### config.mk
export PLATFORM = asap7
export DESIGN_NAME = mem_port_arbiter
export DESIGN_NICKNAME = d
export VERILOG_FILES = /design/src/rtl/mem_port_arbiter.sv
export SDC_FILE = /design/constraint.sdc
export NUM_CORES = 1
export LEC_CHECK = 0
export BUFFER_PORTS_ARGS = -buffer_cell BUFx3_ASAP7_75t_R
export CELL_PAD_IN_SITES_DETAIL_PLACEMENT = 0
export CELL_PAD_IN_SITES_GLOBAL_PLACEMENT = 1
export CORE_UTILIZATION = 20
export CORNER = TC
export DETAILED_ROUTE_END_ITERATION = 8
export GPL_TIMING_DRIVEN = 0
export PLACE_DENSITY_LB_ADDON = 0.12
export REMOVE_ABC_BUFFERS = 1
export SKIP_CTS_REPAIR_TIMING = 1
export SLEW_MARGIN = 5
export SYNTH_ARGS = -nofsm -noshare
export SYNTH_HDL_FRONTEND = slang
export SYNTH_SLANG_ARGS = --single-unit
### constraint.sdc
# times in ps, capacitances in fF
create_clock -name clk -period 280 [get_ports clk]
set_input_delay 42 -clock clk [delete_from_list [all_inputs] [get_ports clk]]
set_output_delay 42 -clock clk [all_outputs]
set_load 10 [all_outputs]
### src/rtl/mem_port_arbiter.sv
// Shares one synchronous single-port memory between the instruction-fetch (IF) and load/store (LS) ports.
// LS has fixed priority; IF is forced through after MAX_WAIT consecutive denied cycles.
module mem_port_arbiter #(
  parameter int A_WIDTH  = 8,
  parameter int D_WIDTH  = 32,
  parameter int MAX_WAIT = 4
) (
  input  logic                 clk,
  input  logic                 rst,
  input  logic                 if_req,
  input  logic [A_WIDTH-1:0]   if_addr,
  output logic                 if_gnt,
  output logic                 if_valid,
  output logic [D_WIDTH-1:0]   if_rdata,
  input  logic                 ls_req,
  input  logic                 ls_we,
  input  logic [D_WIDTH/8-1:0] ls_wstrb,
  input  logic [A_WIDTH-1:0]   ls_addr,
  input  logic [D_WIDTH-1:0]   ls_wdata,
  output logic                 ls_gnt,
  output logic                 ls_valid,
  output logic [D_WIDTH-1:0]   ls_rdata,
  output logic                 stall_if,
  output logic                 stall_ls,
  output logic                 mem_cs,
  output logic                 mem_we,
  output logic [D_WIDTH/8-1:0] mem_wstrb,
  output logic [A_WIDTH-1:0]   mem_addr,
  output logic [D_WIDTH-1:0]   mem_wdata,
  input  logic [D_WIDTH-1:0]   mem_rdata
);

  localparam int         S_WIDTH    = D_WIDTH / 8;
  localparam logic [3:0] MAX_WAIT_C = 4'(MAX_WAIT);

  typedef enum logic [1:0] {
    RESP_NONE  = 2'd0,
    RESP_IF    = 2'd1,
    RESP_LS_RD = 2'd2,
    RESP_LS_WR = 2'd3
  } resp_e;

  resp_e      resp_src_r;
  resp_e      resp_src_next_s;
  logic [3:0] wait_cnt_r;
  logic [3:0] wait_cnt_next_s;
  logic       force_if_s;
  logic       if_win_s;
  logic       ls_win_s;

  // Winner selection; no grant is issued while reset is asserted
  always_comb begin
    force_if_s = (wait_cnt_r == MAX_WAIT_C);
    if_win_s   = 1'b0;
    ls_win_s   = 1'b0;
    if (rst) begin
      if_win_s = 1'b0;
      ls_win_s = 1'b0;
    end else if (ls_req && !(force_if_s && if_req)) begin
      ls_win_s = 1'b1;
    end else if (if_req) begin
      if_win_s = 1'b1;
    end else begin
      ls_win_s = 1'b0;
    end
  end

  // Handshake outputs and memory-side mux driven by the winner
  always_comb begin
    if_gnt    = if_win_s;
    ls_gnt    = ls_win_s;
    stall_if  = if_req && !if_win_s && !rst;
    stall_ls  = ls_req && !ls_win_s && !rst;
    mem_cs    = 1'b0;
    mem_we    = 1'b0;
    mem_wstrb = {S_WIDTH{1'b0}};
    mem_addr  = {A_WIDTH{1'b0}};
    mem_wdata = {D_WIDTH{1'b0}};
    if (ls_win_s) begin
      mem_cs    = 1'b1;
      mem_we    = ls_we;
      mem_wstrb = ls_we ? ls_wstrb : {S_WIDTH{1'b0}};
      mem_addr  = ls_addr;
      mem_wdata = ls_wdata;
    end else if (if_win_s) begin
      mem_cs   = 1'b1;
      mem_addr = if_addr;
    end else begin
      mem_cs = 1'b0;
    end
  end

  // Next response source and starvation count (saturates at MAX_WAIT)
  always_comb begin
    resp_src_next_s = RESP_NONE;
    wait_cnt_next_s = 4'd0;
    if (ls_win_s) begin
      resp_src_next_s = ls_we ? RESP_LS_WR : RESP_LS_RD;
    end else if (if_win_s) begin
      resp_src_next_s = RESP_IF;
    end else begin
      resp_src_next_s = RESP_NONE;
    end
    if (if_req && !if_win_s) begin
      wait_cnt_next_s = (wait_cnt_r == MAX_WAIT_C) ? wait_cnt_r : wait_cnt_r + 4'd1;
    end else begin
      wait_cnt_next_s = 4'd0;
    end
  end

  // State registers; reset drops any in-flight response
  always_ff @(posedge clk or posedge rst) begin
    if (rst) begin
      resp_src_r <= RESP_NONE;
      wait_cnt_r <= 4'd0;
    end else begin
      resp_src_r <= resp_src_next_s;
      wait_cnt_r <= wait_cnt_next_s;
    end
  end

  // Steer returning memory data to the port that was granted last cycle
  always_comb begin
    if_valid = 1'b0;
    if_rdata = {D_WIDTH{1'b0}};
    ls_valid = 1'b0;
    ls_rdata = {D_WIDTH{1'b0}};
    case (resp_src_r)
      RESP_IF: begin
        if_valid = 1'b1;
        if_rdata = mem_rdata;
      end
      RESP_LS_RD: begin
        ls_valid = 1'b1;
        ls_rdata = mem_rdata;
      end
      RESP_LS_WR: begin
        ls_valid = 1'b1;
      end
      default: begin
        if_valid = 1'b0;
        ls_valid = 1'b0;
      end
    endcase
  end

endmodule
After elaboration in Yosys (flattened, before gate mapping)
Cells that the tools add are included.
{ "word_totals": {"reg_bits": 6, "output_inout_bits": 116, "inputBits": 89, "word_cells": 41} }
{ "op_classes": {"eq_ne": 5, "mux": 22, "add_sub_neg": 1, "n_reduce_logical": 11} }
{ "op_table": {"columns": ["operator", "n"], "rows": [
  ["$mux W32", 3],
  ["$mux W4", 4],
  ["$mux W8", 2],
  ["$mux W1", 12],
  ["$logic_and A1 B1 Y1", 6],
  ["$add A4 B1 Y4 const B", 1],
  ["$eq A2 B2 Y1 const B", 2],
  ["$eq A4 B3 Y1 const B", 1],
  ["$logic_not A1 Y1", 4],
  ["$eq A2 B1 Y1 const B", 1],
  ["$mux W2", 1],
  ["$ne A2 B2 Y1 const B", 1],
  ["$reduce_or A2 Y1", 1]
]} }

Depth between registers and ports, before layout
Gate-level depths: netlist of the first run.
{ "depth": {"depth_word": 9, "mapped_depth": 5, "ltp_nobuf": 3} }

Least setup slack after synthesis of the first run
No wires, ideal clock.
{ "synth_timing": {"path_kind": "register -> output", "start": "register resp_src_r[1]", "end": "output port ls_rdata[22]", "arrival_ps": 229.6, "required_ps": 238.0, "path_buffers": 2, "stages_incl_launch_ff": 5, "path_slack_ps": 8.4, "cell_sequence": "DFFASRHQNx1 -> BUFx2 -> INVx1 -> BUFx2 -> AND3x1"} }
{ "synth_via": {"elab_chain_cells": 2} }
{ "synth_rtl": {"columns": ["item", "line_no", "text"], "rows": [
  ["start: declaration", "43", "resp_e resp_src_r;"],
  ["start signal: assignment", "117", "resp_src_r <= resp_src_next_s;"],
  ["$eq A2 B2 Y1", "128", "case (resp_src_r)"],
  ["$mux W32", "128", null],
  ["end: declaration", "22", "output logic [D_WIDTH-1:0] ls_rdata,"]
]} }
Every way passes these cells.

Final worst setup path of the first run
{ "layout_timing": {"start": "register wait_cnt_r[3]", "end": "output port mem_addr[1]"} }
{ "layout_via": {"elab_chain_cells": 8, "elab_cells_between_ends": 10, "classes_between": "eq/ne: 1; mux: 6; reduce/logical: 3"} }
{ "layout_rtl": {"columns": ["item", "line_no", "text"], "rows": [
  ["start: declaration", "45", "logic [3:0] wait_cnt_r;"],
  ["start signal: assignment", "118", "wait_cnt_r <= wait_cnt_next_s;"],
  ["$eq A4 B3 Y1 *", "53", "force_if_s = (wait_cnt_r == MAX_WAIT_C);"],
  ["$logic_and A1 B1 Y1 *", "59", "end else if (ls_req && !(force_if_s && if_req)) begin"],
  ["$logic_not A1 Y1 *", "59", null],
  ["$logic_and A1 B1 Y1 *", "59", null],
  ["$mux W1", "59", null],
  ["$mux W1", "56", "if (rst) begin"],
  ["$mux W8", "85", "end else if (if_win_s) begin"],
  ["$mux W8 *", "79", "if (ls_win_s) begin"],
  ["end: declaration", "28", "output logic [A_WIDTH-1:0] mem_addr,"]
]} }
Mark *: on every way between the ends. The rest lies on a longest branch, timed or not.

==> out/results.ini, run 1 <==
[run_status]
status = finished with violations
failed_checks = negative setup slack

[clock_network]
cts_tree = built
h-tree-depth = 1
cts_root_buffer = BUFx2
path_clk_slew_ps = 12
clk_latency_ps = 36
numCtsBuffers = 3
clock-sinks = 6
cts_buffer_depth = 2

[floorplanning]
initial_core_util_pct = 20.7
boundaryPins = 205
rows = 34
die_area_um2 = 132
die_h_um = 11.5
placeableCoreArea_um2 = 86.8
dieWidth_um = 11.5

[hold_path]
min_path_type = input port to asynchronous set/reset pin

[job]
drv_cap = 0

[timing]
max_freq_mhz = 3110
finalHoldViolCount = 0
drv_slew = 0
rsz0062_at_grt = yes
relSlewSlack_pct = 73.6
worstMarginPinSlew_ps = 84.6
holdWs_ps = 26.8
finalSetupViolCount = 47
fin_setup_tns_ps = -1583
fin_skew_ps = 1.63
fin_crit_ps = 322
finalCritPeriodShare_pct = 115
setup_ws_ps = -41.5

[pwr]
irDropWorstVdd_mv = 1.14
power_per_cell_area_mw_per_mm2 = 5740
p_leak_nw = 54.1

[route]
wl_um = 938
post-route-drc-count = 0
post_drt_wl_per_cell_um = 2.06
drtAntennaViolNets = 0
drtIter0Drc = 66
avgViaCountPerCell = 5.92
vias = 2700
drtPass1Iterations = 3

[global_routing]
grt_pass1_wl_um = 1310
grt_use_total_pct = 7.49
grt_pass1_vias = 2436
overflow = 0
grt_max_degree = 43

[critical_path]
cp.arrival_ps = 280
critPathMaxFanout = 9
cp_data_required_time_ps = 238
start_kind = register
crit_path_end_kind = output pin
critical_path_class = register to output pin

[placement]
dp_cells = 429
port_buffers = 204
pre_cts_ws_ps = -168
gp_congestion = 0.581
dpl.hpwl_um = 716

[cells_and_area]
instances_no_fill = 456
nNetsFinal = 479
antenna_cells_inserted = 0
drive_above_1_share_pct = 73.5
areaGrowthSynthToFinish_pct = 133

[synthesis]
synth.distinct_cells = 23
syn-cell-area_um2 = 18.0
yosys_warnings = 1
seq_area_frac_synth_pct = 12.7
synthCells = 173
ys_ff_latch = 6
syn_area_per_cell_um2 = 0.104

==> report_power, final <==
| group | leakage (nW) | switching, mW | internal [mW] |
|---|---|---|---|
| registers | 0.918 | 0.00185 | 0.0180 |
| logic | 53.0 | 0.119 | 0.0827 |
| clock network | 0.205 | 0.00869 | 0.0108 |
==> synthesized netlist by cell type, drive strengths merged <==
cell type  count  area (um2)
AND2           9       0.787
AND3         101        9.13
AND4           1       0.102
AO22           1       0.146
AO31           1       0.233
AO33           8        1.17
BUF           23        1.98
DFFASRHQN      6        2.27
INV            8       0.350
NAND2          1       0.146
NOR3           1       0.160
OA211          3       0.350
OA31           1       0.219
OAI21          1       0.117
OR2            2       0.175
OR3            2       0.175
OR4            1       0.102
TIEHI          1      0.0437
XNOR2          1       0.160
XOR2           1       0.160
==> sequential cells by signal, indices dropped and copies added (netlist names) <==
register / cells
resp_src_r: 2
wait_cnt_r: 4
==> metal layers <==
layer  share of wire, %  routed length, um  vias up  GRT usage [%]
M3                   41                384      268           11.9
M4                   18                170       77           6.31
M5                  6.7                 63        0           3.54
M6                    0                  0        0              0
M7                    0                  0        -              0
M1                    -                  -     1067              -
M2                   34                319     1288           15.7
==> final cells by class <==
cell class | instances | area (um2)
timing repair buffer | 229 | 23.2
clock buffer | 3 | 0.219
fill | 483 | 44.8
inverter | 8 | 0.437
sequential | 6 | 2.27
tap | 68 | 1.98
multi-input combinational | 136 | 13.6
tie | 6 | 0.262
==> logic make-up after synthesis <==
| kind of cell | after synthesis | share of synthesized area (%) |
|---|---|---|
| flip-flops | 6 | 12.7 |
| AND/OR/NAND/NOR | 118 | 59.9 |
| buffers and inverters | 31 | 13.0 |
| other | 1 | 0.243 |
| AO/OA/AOI/OAI | 15 | 12.4 |
| XOR/XNOR | 2 | 1.78 |
==> final timing paths <==
| check | cells after the start | start | end | slack (ps) |
|---|---|---|---|---|
| max | 6 | wait_cnt_r[3] | mem_addr[1] | -42 |
| min | 2 | rst | wait_cnt_r[3] | 27 |
| max reg2reg | 5 | wait_cnt_r[0] | wait_cnt_r[3] | 53 |
| min reg2reg | 1 | wait_cnt_r[0] | wait_cnt_r[0] | 74 |
| max in group asynchronous | 2 | rst | resp_src_r[1] | 232 |
| min in group clk | 2 | if_req | wait_cnt_r[0] | 28 |
==> critical path, stage by stage, from the launching register on <==
cell	delay, ps
DFFASRHQNx1	72
NAND2x2	14
OR4x2	52
BUFx6f	22
BUFx12f	18
AO33x2	39
BUFx6f	24
==> cell usage in the layout, fill, tap and decap left out, drive strengths merged <==
cell type  instances
BUF              232
AND3             101
AND2               9
AO33               8
INV                8
DFFASRHQN          6
TIEHI              6
OA211              3
OR3                2
OR2                2
AO31               2
NAND2              1
OA31               1
XNOR2              1
AND4               1
XOR2               1
OAI21              1
OR4                1
AO22               1
NOR3               1
==> per-stage QoR <==
stage,power [mW],util (%),instance area [um2]
after floorplan,0.137,-,16.2
after global placement,0.204,41.5,36.0
after detailed placement,0.204,41.9,36.4
after CTS,0.223,42.2,36.6
after global routing,0.248,48.4,42.0
final,0.241,48.4,42.0
Note: power is estimated with default switching activity, not from simulation.
==> run 2, diff against run 1 <==
ABC_AREA = 1   (was default)
CORE_UTILIZATION = 21   (was 20)
==> run 2 against run 1 <==
  * The run still ends with negative setup slack unresolved
  * Power up 12%
  * Synthesized cell count rose by 12%
  * Flip-flop and latch count unchanged
  * Sequential share of layout area down 0.65 points
  * Global-route usage is 0.18 points lower
  * Non-clock buffer count up 7
  * Synthesized area increased by 8.8%
  * Hold slack worse by 17 ps
  * First-iteration DRC count fell by 61%
  * Routed wire length down 0.43%
  * Critical path depth rose by 4
  * Die area is 3.0% higher
  * Largest power group unchanged
==> out/results.ini, run 2 <==
[run_status]
status = finished with violations
failed_checks = negative setup slack

[timing]
finalCritPeriodShare_pct = 114
worstMarginPinSlew_ps = 71.6
fin_crit_ps = 320
fin_skew_ps = 2.13
finalSetupViolCount = 46
finalHoldViolCount = 0
fin_setup_tns_ps = -1440
setup_ws_ps = -40.0
relSlewSlack_pct = 77.6
rsz0062_at_grt = yes
max_freq_mhz = 3120
drv_slew = 0

[cells_and_area]
fillers = 538
final_common_cell = BUFx3
drive_above_1_share_pct = 68.6
regMostFlops = wait_cnt_r
final-seq-area_um2 = 2.27
antenna_cells_inserted = 0
areaGrowthSynthToFinish_pct = 144
final_cell_mix = 180 x BUFx3, 64 x AND3x1, 39 x BUFx6f, 19 x AND2x2, 17 x BUFx12f
multi_input_area_um2 = 16.0
nNetsFinal = 511
final_core_util_pct = 52.5
largest_reg_flops = 4
fin_area_um2 = 47.6
largestRegisters = wait_cnt_r x4, resp_src_r x2

[clock_network]
path_clk_slew_ps = 14
clock-sinks = 6
cts_buffer_depth = 2
cts_tree = built
cts_root_buffer = BUFx2
h-tree-depth = 1
numCtsBuffers = 3
clk_latency_ps = 36

[global_routing]
grt.busiest_layer = M2
grt_use_total_pct = 7.32
grtUsagem2_pct = 13.3
overflow = 0
grt_pass1_wl_um = 1290
grt_max_degree = 35
use_m4_pct = 6.09
grtUsagem3_pct = 12.5
grt_pass1_vias = 2504

[synthesis]
synth_top_area_cell = AND3x1
syn_area_per_cell_um2 = 0.101
yosys_warnings = 1
async_flop_share_pct = 100
synth.most_common_cell = AND3x1
synth_flop_cell = DFFASRHQNx1
seq_area_frac_synth_pct = 11.6
yosysTopAreaCellShare_pct = 28.6
ys_ff_latch = 6
synth.distinct_cells = 22
syn-cell-area_um2 = 19.6
synthCells = 194
synthTopCellsByCount = 64 x AND3x1, 32 x AND2x2, 21 x NAND2x1
synth_area_leaders = AND3x1 29%, AND2x2 14%, DFFASRHQNx1 12%

[route]
drtAntennaViolNets = 0
vias = 2699
wl_um = 934
avgViaCountPerCell = 5.51
post-route-drc-count = 0
post_drt_wl_per_cell_um = 1.91
drtPass1Iterations = 3
drtIter0Drc = 26

[placement]
place_area_um2 = 38.5
dpl.hpwl_um = 741
port_buffers = 204
gp_congestion = 0.574

[critical_path]
cp.arrival_ps = 278
critical_path_class = register to output pin
start_kind = register
critPathMaxFanout = 7
cp_data_required_time_ps = 238
crit_path_end_kind = output pin

[floorplanning]
initial_core_util_pct = 21.5
rows = 35
die_h_um = 11.6
die_area_um2 = 136
dieWidth_um = 11.6
placeableCoreArea_um2 = 90.8
boundaryPins = 205

[pwr]
total_power_mw = 0.270
irDropWorstVdd_mv = 1.43
power_per_cell_area_mw_per_mm2 = 5670
p_leak_nw = 62.5

[hold_path]
min_path_type = input port to asynchronous set/reset pin

[job]
drv_cap = 0

-- run 2: cell count changes after synthesis, sizes merged, moves of 2 or more --
cell   previous run  this run
NAND3             0         9
AO33              8         0
OA211             3         0
OAI21             1         6
AND2              9        33
NOR2              0        11
INV               8        16
NOR3              1         4
AND3            101        64
OR2               2         0
NAND2             1        22
BUF              23        18
-- run 2: cell type report --
type / count / area share (%)
clock buffers: 3 / 0.459
inverters: 16 / 1.96
multi-input cells: 153 / 33.6
flip-flops and latches: 6 / 4.77
well taps: 70 / 4.28
tie cells: 6 / 0.551
repair buffers: 236 / 54.3
-- run 2: critical path, cell delays in order (launching register included) --
cell and delay [ps]:
DFFASRHQNx1 64, INVx1 14, NAND2x1 18, NOR2x1 15, AOI21x1 20, BUFx6f 24
BUFx12f 19, BUFx12f 18, NAND2x2 8, NAND2x1 12, BUFx6f 25
-- run 2: kinds of logic after synthesis --
kind of cell	synth area share, %
AOI/OAI and AO/OA	4.18
xor gates and xnor gates	1.64
and+or+nand+nor	70.2
DFF	11.6
buffers and inverters	12.2
other	0.224
-- run 2: metrics by stage --
| step | setup slack (ps) | hold slack (ps) | instances |
|---|---|---|---|
| 6_report | -40.0 | 10.2 | 490 |
| 3_3_place_gp | -168 | 50.9 | 455 |
| 3_5_place_dp | -160 | 51.2 | 458 |
| 2_1_floorplan | -162 | 25.2 | 181 |
| 4_1_cts | -201 | 10.7 | 461 |
| 5_1_grt | -56.3 | 9.33 | 490 |
-- run 2: power by group --
part | internal [mW] | switching [mW] | total (mW)
clock network | 0.0109 | 0.00931 | 0.0202
registers | 0.0180 | 0.00190 | 0.0199
logic | 0.0972 | 0.133 | 0.230
total | 0.126 | 0.144 | 0.270
-- run 2: final timing paths --
check,startpoint,endpoint,slack [ps],depth (start not counted)
max in group asynchronous,rst,resp_src_r[1],251,2
setup reg to reg,wait_cnt_r[1],resp_src_r[0],50,7
hold reg to reg,wait_cnt_r[2],wait_cnt_r[2],100,4
hold / removal,rst,wait_cnt_r[0],10,2
setup / recovery,wait_cnt_r[2],mem_addr[4],-40,10
min in group clk,if_req,wait_cnt_r[1],35,3
-- run 2: metal layers --
metal,up-vias,share of wire [%],wire [um]
M1,1078,-,-
M2,1278,29,274
M3,242,43,397
M4,101,18,172
M5,0,9.6,90
M6,0,0,0
M7,-,0,0
==> run 3, diff against run 2 <==
clock period = 310 ps   (was 280 ps; I/O delays follow)
==> run 3 against run 2 <==
  * Critical path depth unchanged
  * Final cell count down 0.20%
  * The run still ends with negative setup slack unresolved
  * Sequential share of layout area up 0.061 points
  * Die area unchanged
  * Register-to-register slack better by 29 ps
  * Critical path type unchanged
  * Worst setup slack better by 25 ps
  * Flip-flop and latch count unchanged
  * Power down 11%
  * Hold slack better by 4.4 ps
  * Design area down 1.3%
  * Non-clock buffer count down 1
  * Largest power group unchanged
  * Highest routed layer unchanged
  * Largest cell class unchanged
  * Clock power down 9%
==> out/results.ini, run 3 (synthesis results as in run 2) <==
[run_status]
status = finished with violations
failed_checks = negative setup slack

[job]
drv_cap = 0

[cells_and_area]
instances_no_fill = 489
multi_input_area_um2 = 15.9
largest_reg_flops = 4
antenna_cells_inserted = 0
nNetsFinal = 510
areaGrowthSynthToFinish_pct = 141
final_common_cell = BUFx3
regMostFlops = wait_cnt_r
final_core_util_pct = 51.8
largestRegisters = wait_cnt_r x4, resp_src_r x2
fillers = 540
final-seq-area_um2 = 2.27
final_cell_mix = 183 x BUFx3, 64 x AND3x1, 36 x BUFx6f, 19 x AND2x2, 17 x NAND2x1
drive_above_1_share_pct = 67.8

[global_routing]
grt_max_degree = 35
grt_pass1_vias = 2504
grt_use_total_pct = 7.32
grt_pass1_wl_um = 1290
overflow = 0

[placement]
gp_congestion = 0.574
dp_cells = 458
port_buffers = 204
dpl.hpwl_um = 741

[floorplanning]
dieWidth_um = 11.6
initial_core_util_pct = 21.5
die_h_um = 11.6
boundaryPins = 205
rows = 35
die_area_um2 = 136
placeableCoreArea_um2 = 90.8

[critical_path]
crit_path_end_kind = output pin
slowest_stage = DFFASRHQNx1
cp.arrival_ps = 279
critical_path_class = register to output pin
critPathMaxStageDelay_ps = 64
critPathMaxFanout = 7
crit_chain = INVx1 -> NAND2x1 -> NOR2x1 -> AOI21x1 -> BUFx6f -> BUFx12f -> BUFx12f -> NAND2x2 -> NAND2x1 -> BUFx6f
start_kind = register
cp_data_required_time_ps = 264

[timing]
setup_ws_ps = -15.4
worstMarginPinSlew_ps = 71.6
relSlewSlack_pct = 77.6
fin_skew_ps = 2.26
drv_slew = 0
rsz0062_at_grt = yes
max_freq_mhz = 3070
finalHoldViolCount = 0
finalSetupViolCount = 33
finalCritPeriodShare_pct = 105
fin_crit_ps = 325
fin_setup_tns_ps = -376

[route]
post-route-drc-count = 0
drtPass1Iterations = 2
vias = 2708
avgViaCountPerCell = 5.54
post_drt_wl_per_cell_um = 1.91
drtAntennaViolNets = 0
wl_um = 933
drtIter0Drc = 31

[clock_network]
h-tree-depth = 1
cts_root_buffer = BUFx2
path_clk_slew_ps = 14
cts_buffer_depth = 2
clock-sinks = 6
numCtsBuffers = 3
clk_latency_ps = 36
cts_tree = built

[hold_path]
min_path_type = input port to asynchronous set/reset pin

[pwr]
power_per_cell_area_mw_per_mm2 = 5130
p_leak_nw = 61.3
irDropWorstVdd_mv = 1.30

run 3: final timing paths:
check / from / end / slack (ps) / depth (start not counted)
setup / recovery: wait_cnt_r[2] / mem_addr[4] / -15 / 10
hold / removal: rst / wait_cnt_r[0] / 15 / 2
setup reg to reg: wait_cnt_r[2] / wait_cnt_r[0] / 79 / 8
hold reg to reg: wait_cnt_r[2] / wait_cnt_r[2] / 100 / 4
max in group asynchronous: rst / resp_src_r[0] / 276 / 2
min in group clk: if_req / wait_cnt_r[1] / 40 / 3
run 3: final cells by class:
type | instances | share of cell area [%]
sequential | 6 | 4.83
tap | 70 | 4.34
inverter | 16 | 1.89
multi-input combinational | 153 | 33.8
timing repair buffer | 235 | 54.1
clock buffer | 3 | 0.465
tie | 6 | 0.558
run 3: power by group:
part | total, mW | internal (mW) | switching, mW
Clock | 0.0183 | 0.00982 | 0.00846
Sequential | 0.0179 | 0.0162 | 0.00166
Combinational | 0.205 | 0.0859 | 0.119
Total | 0.241 | 0.112 | 0.129
run 3: through the flow:
stage,setup WS (ps),total power [mW],hold slack [ps],area (um2)
2_1_floorplan,-136,0.129,29.7,18.2
3_3_place_gp,-142,0.193,55.4,38.1
3_5_place_dp,-135,0.194,55.7,38.5
4_1_cts,-175,0.212,15.2,38.7
5_1_grt,-31.1,0.248,13.8,47.0
6_report,-15.4,0.241,14.6,47.0
run 3: per-layer routing:
metal / GRT usage, % / wire, um / vias to the layer above
M2: 13.3 / 268 / 1285
M7: 0 / 0 / -
M5: 4.74 / 90 / 0
M1: - / - / 1076
M6: 0 / 0 / 0
M4: 6.09 / 176 / 103
M3: 12.5 / 398 / 244
run 3: critical path, delay by kind of cell (launching register included):
kind	cells	cell delay, ps
AO/OA/AOI/OAI	1	21
buffers and inverters	5	100
flip-flops	1	64
AND/OR/NAND/NOR	4	54
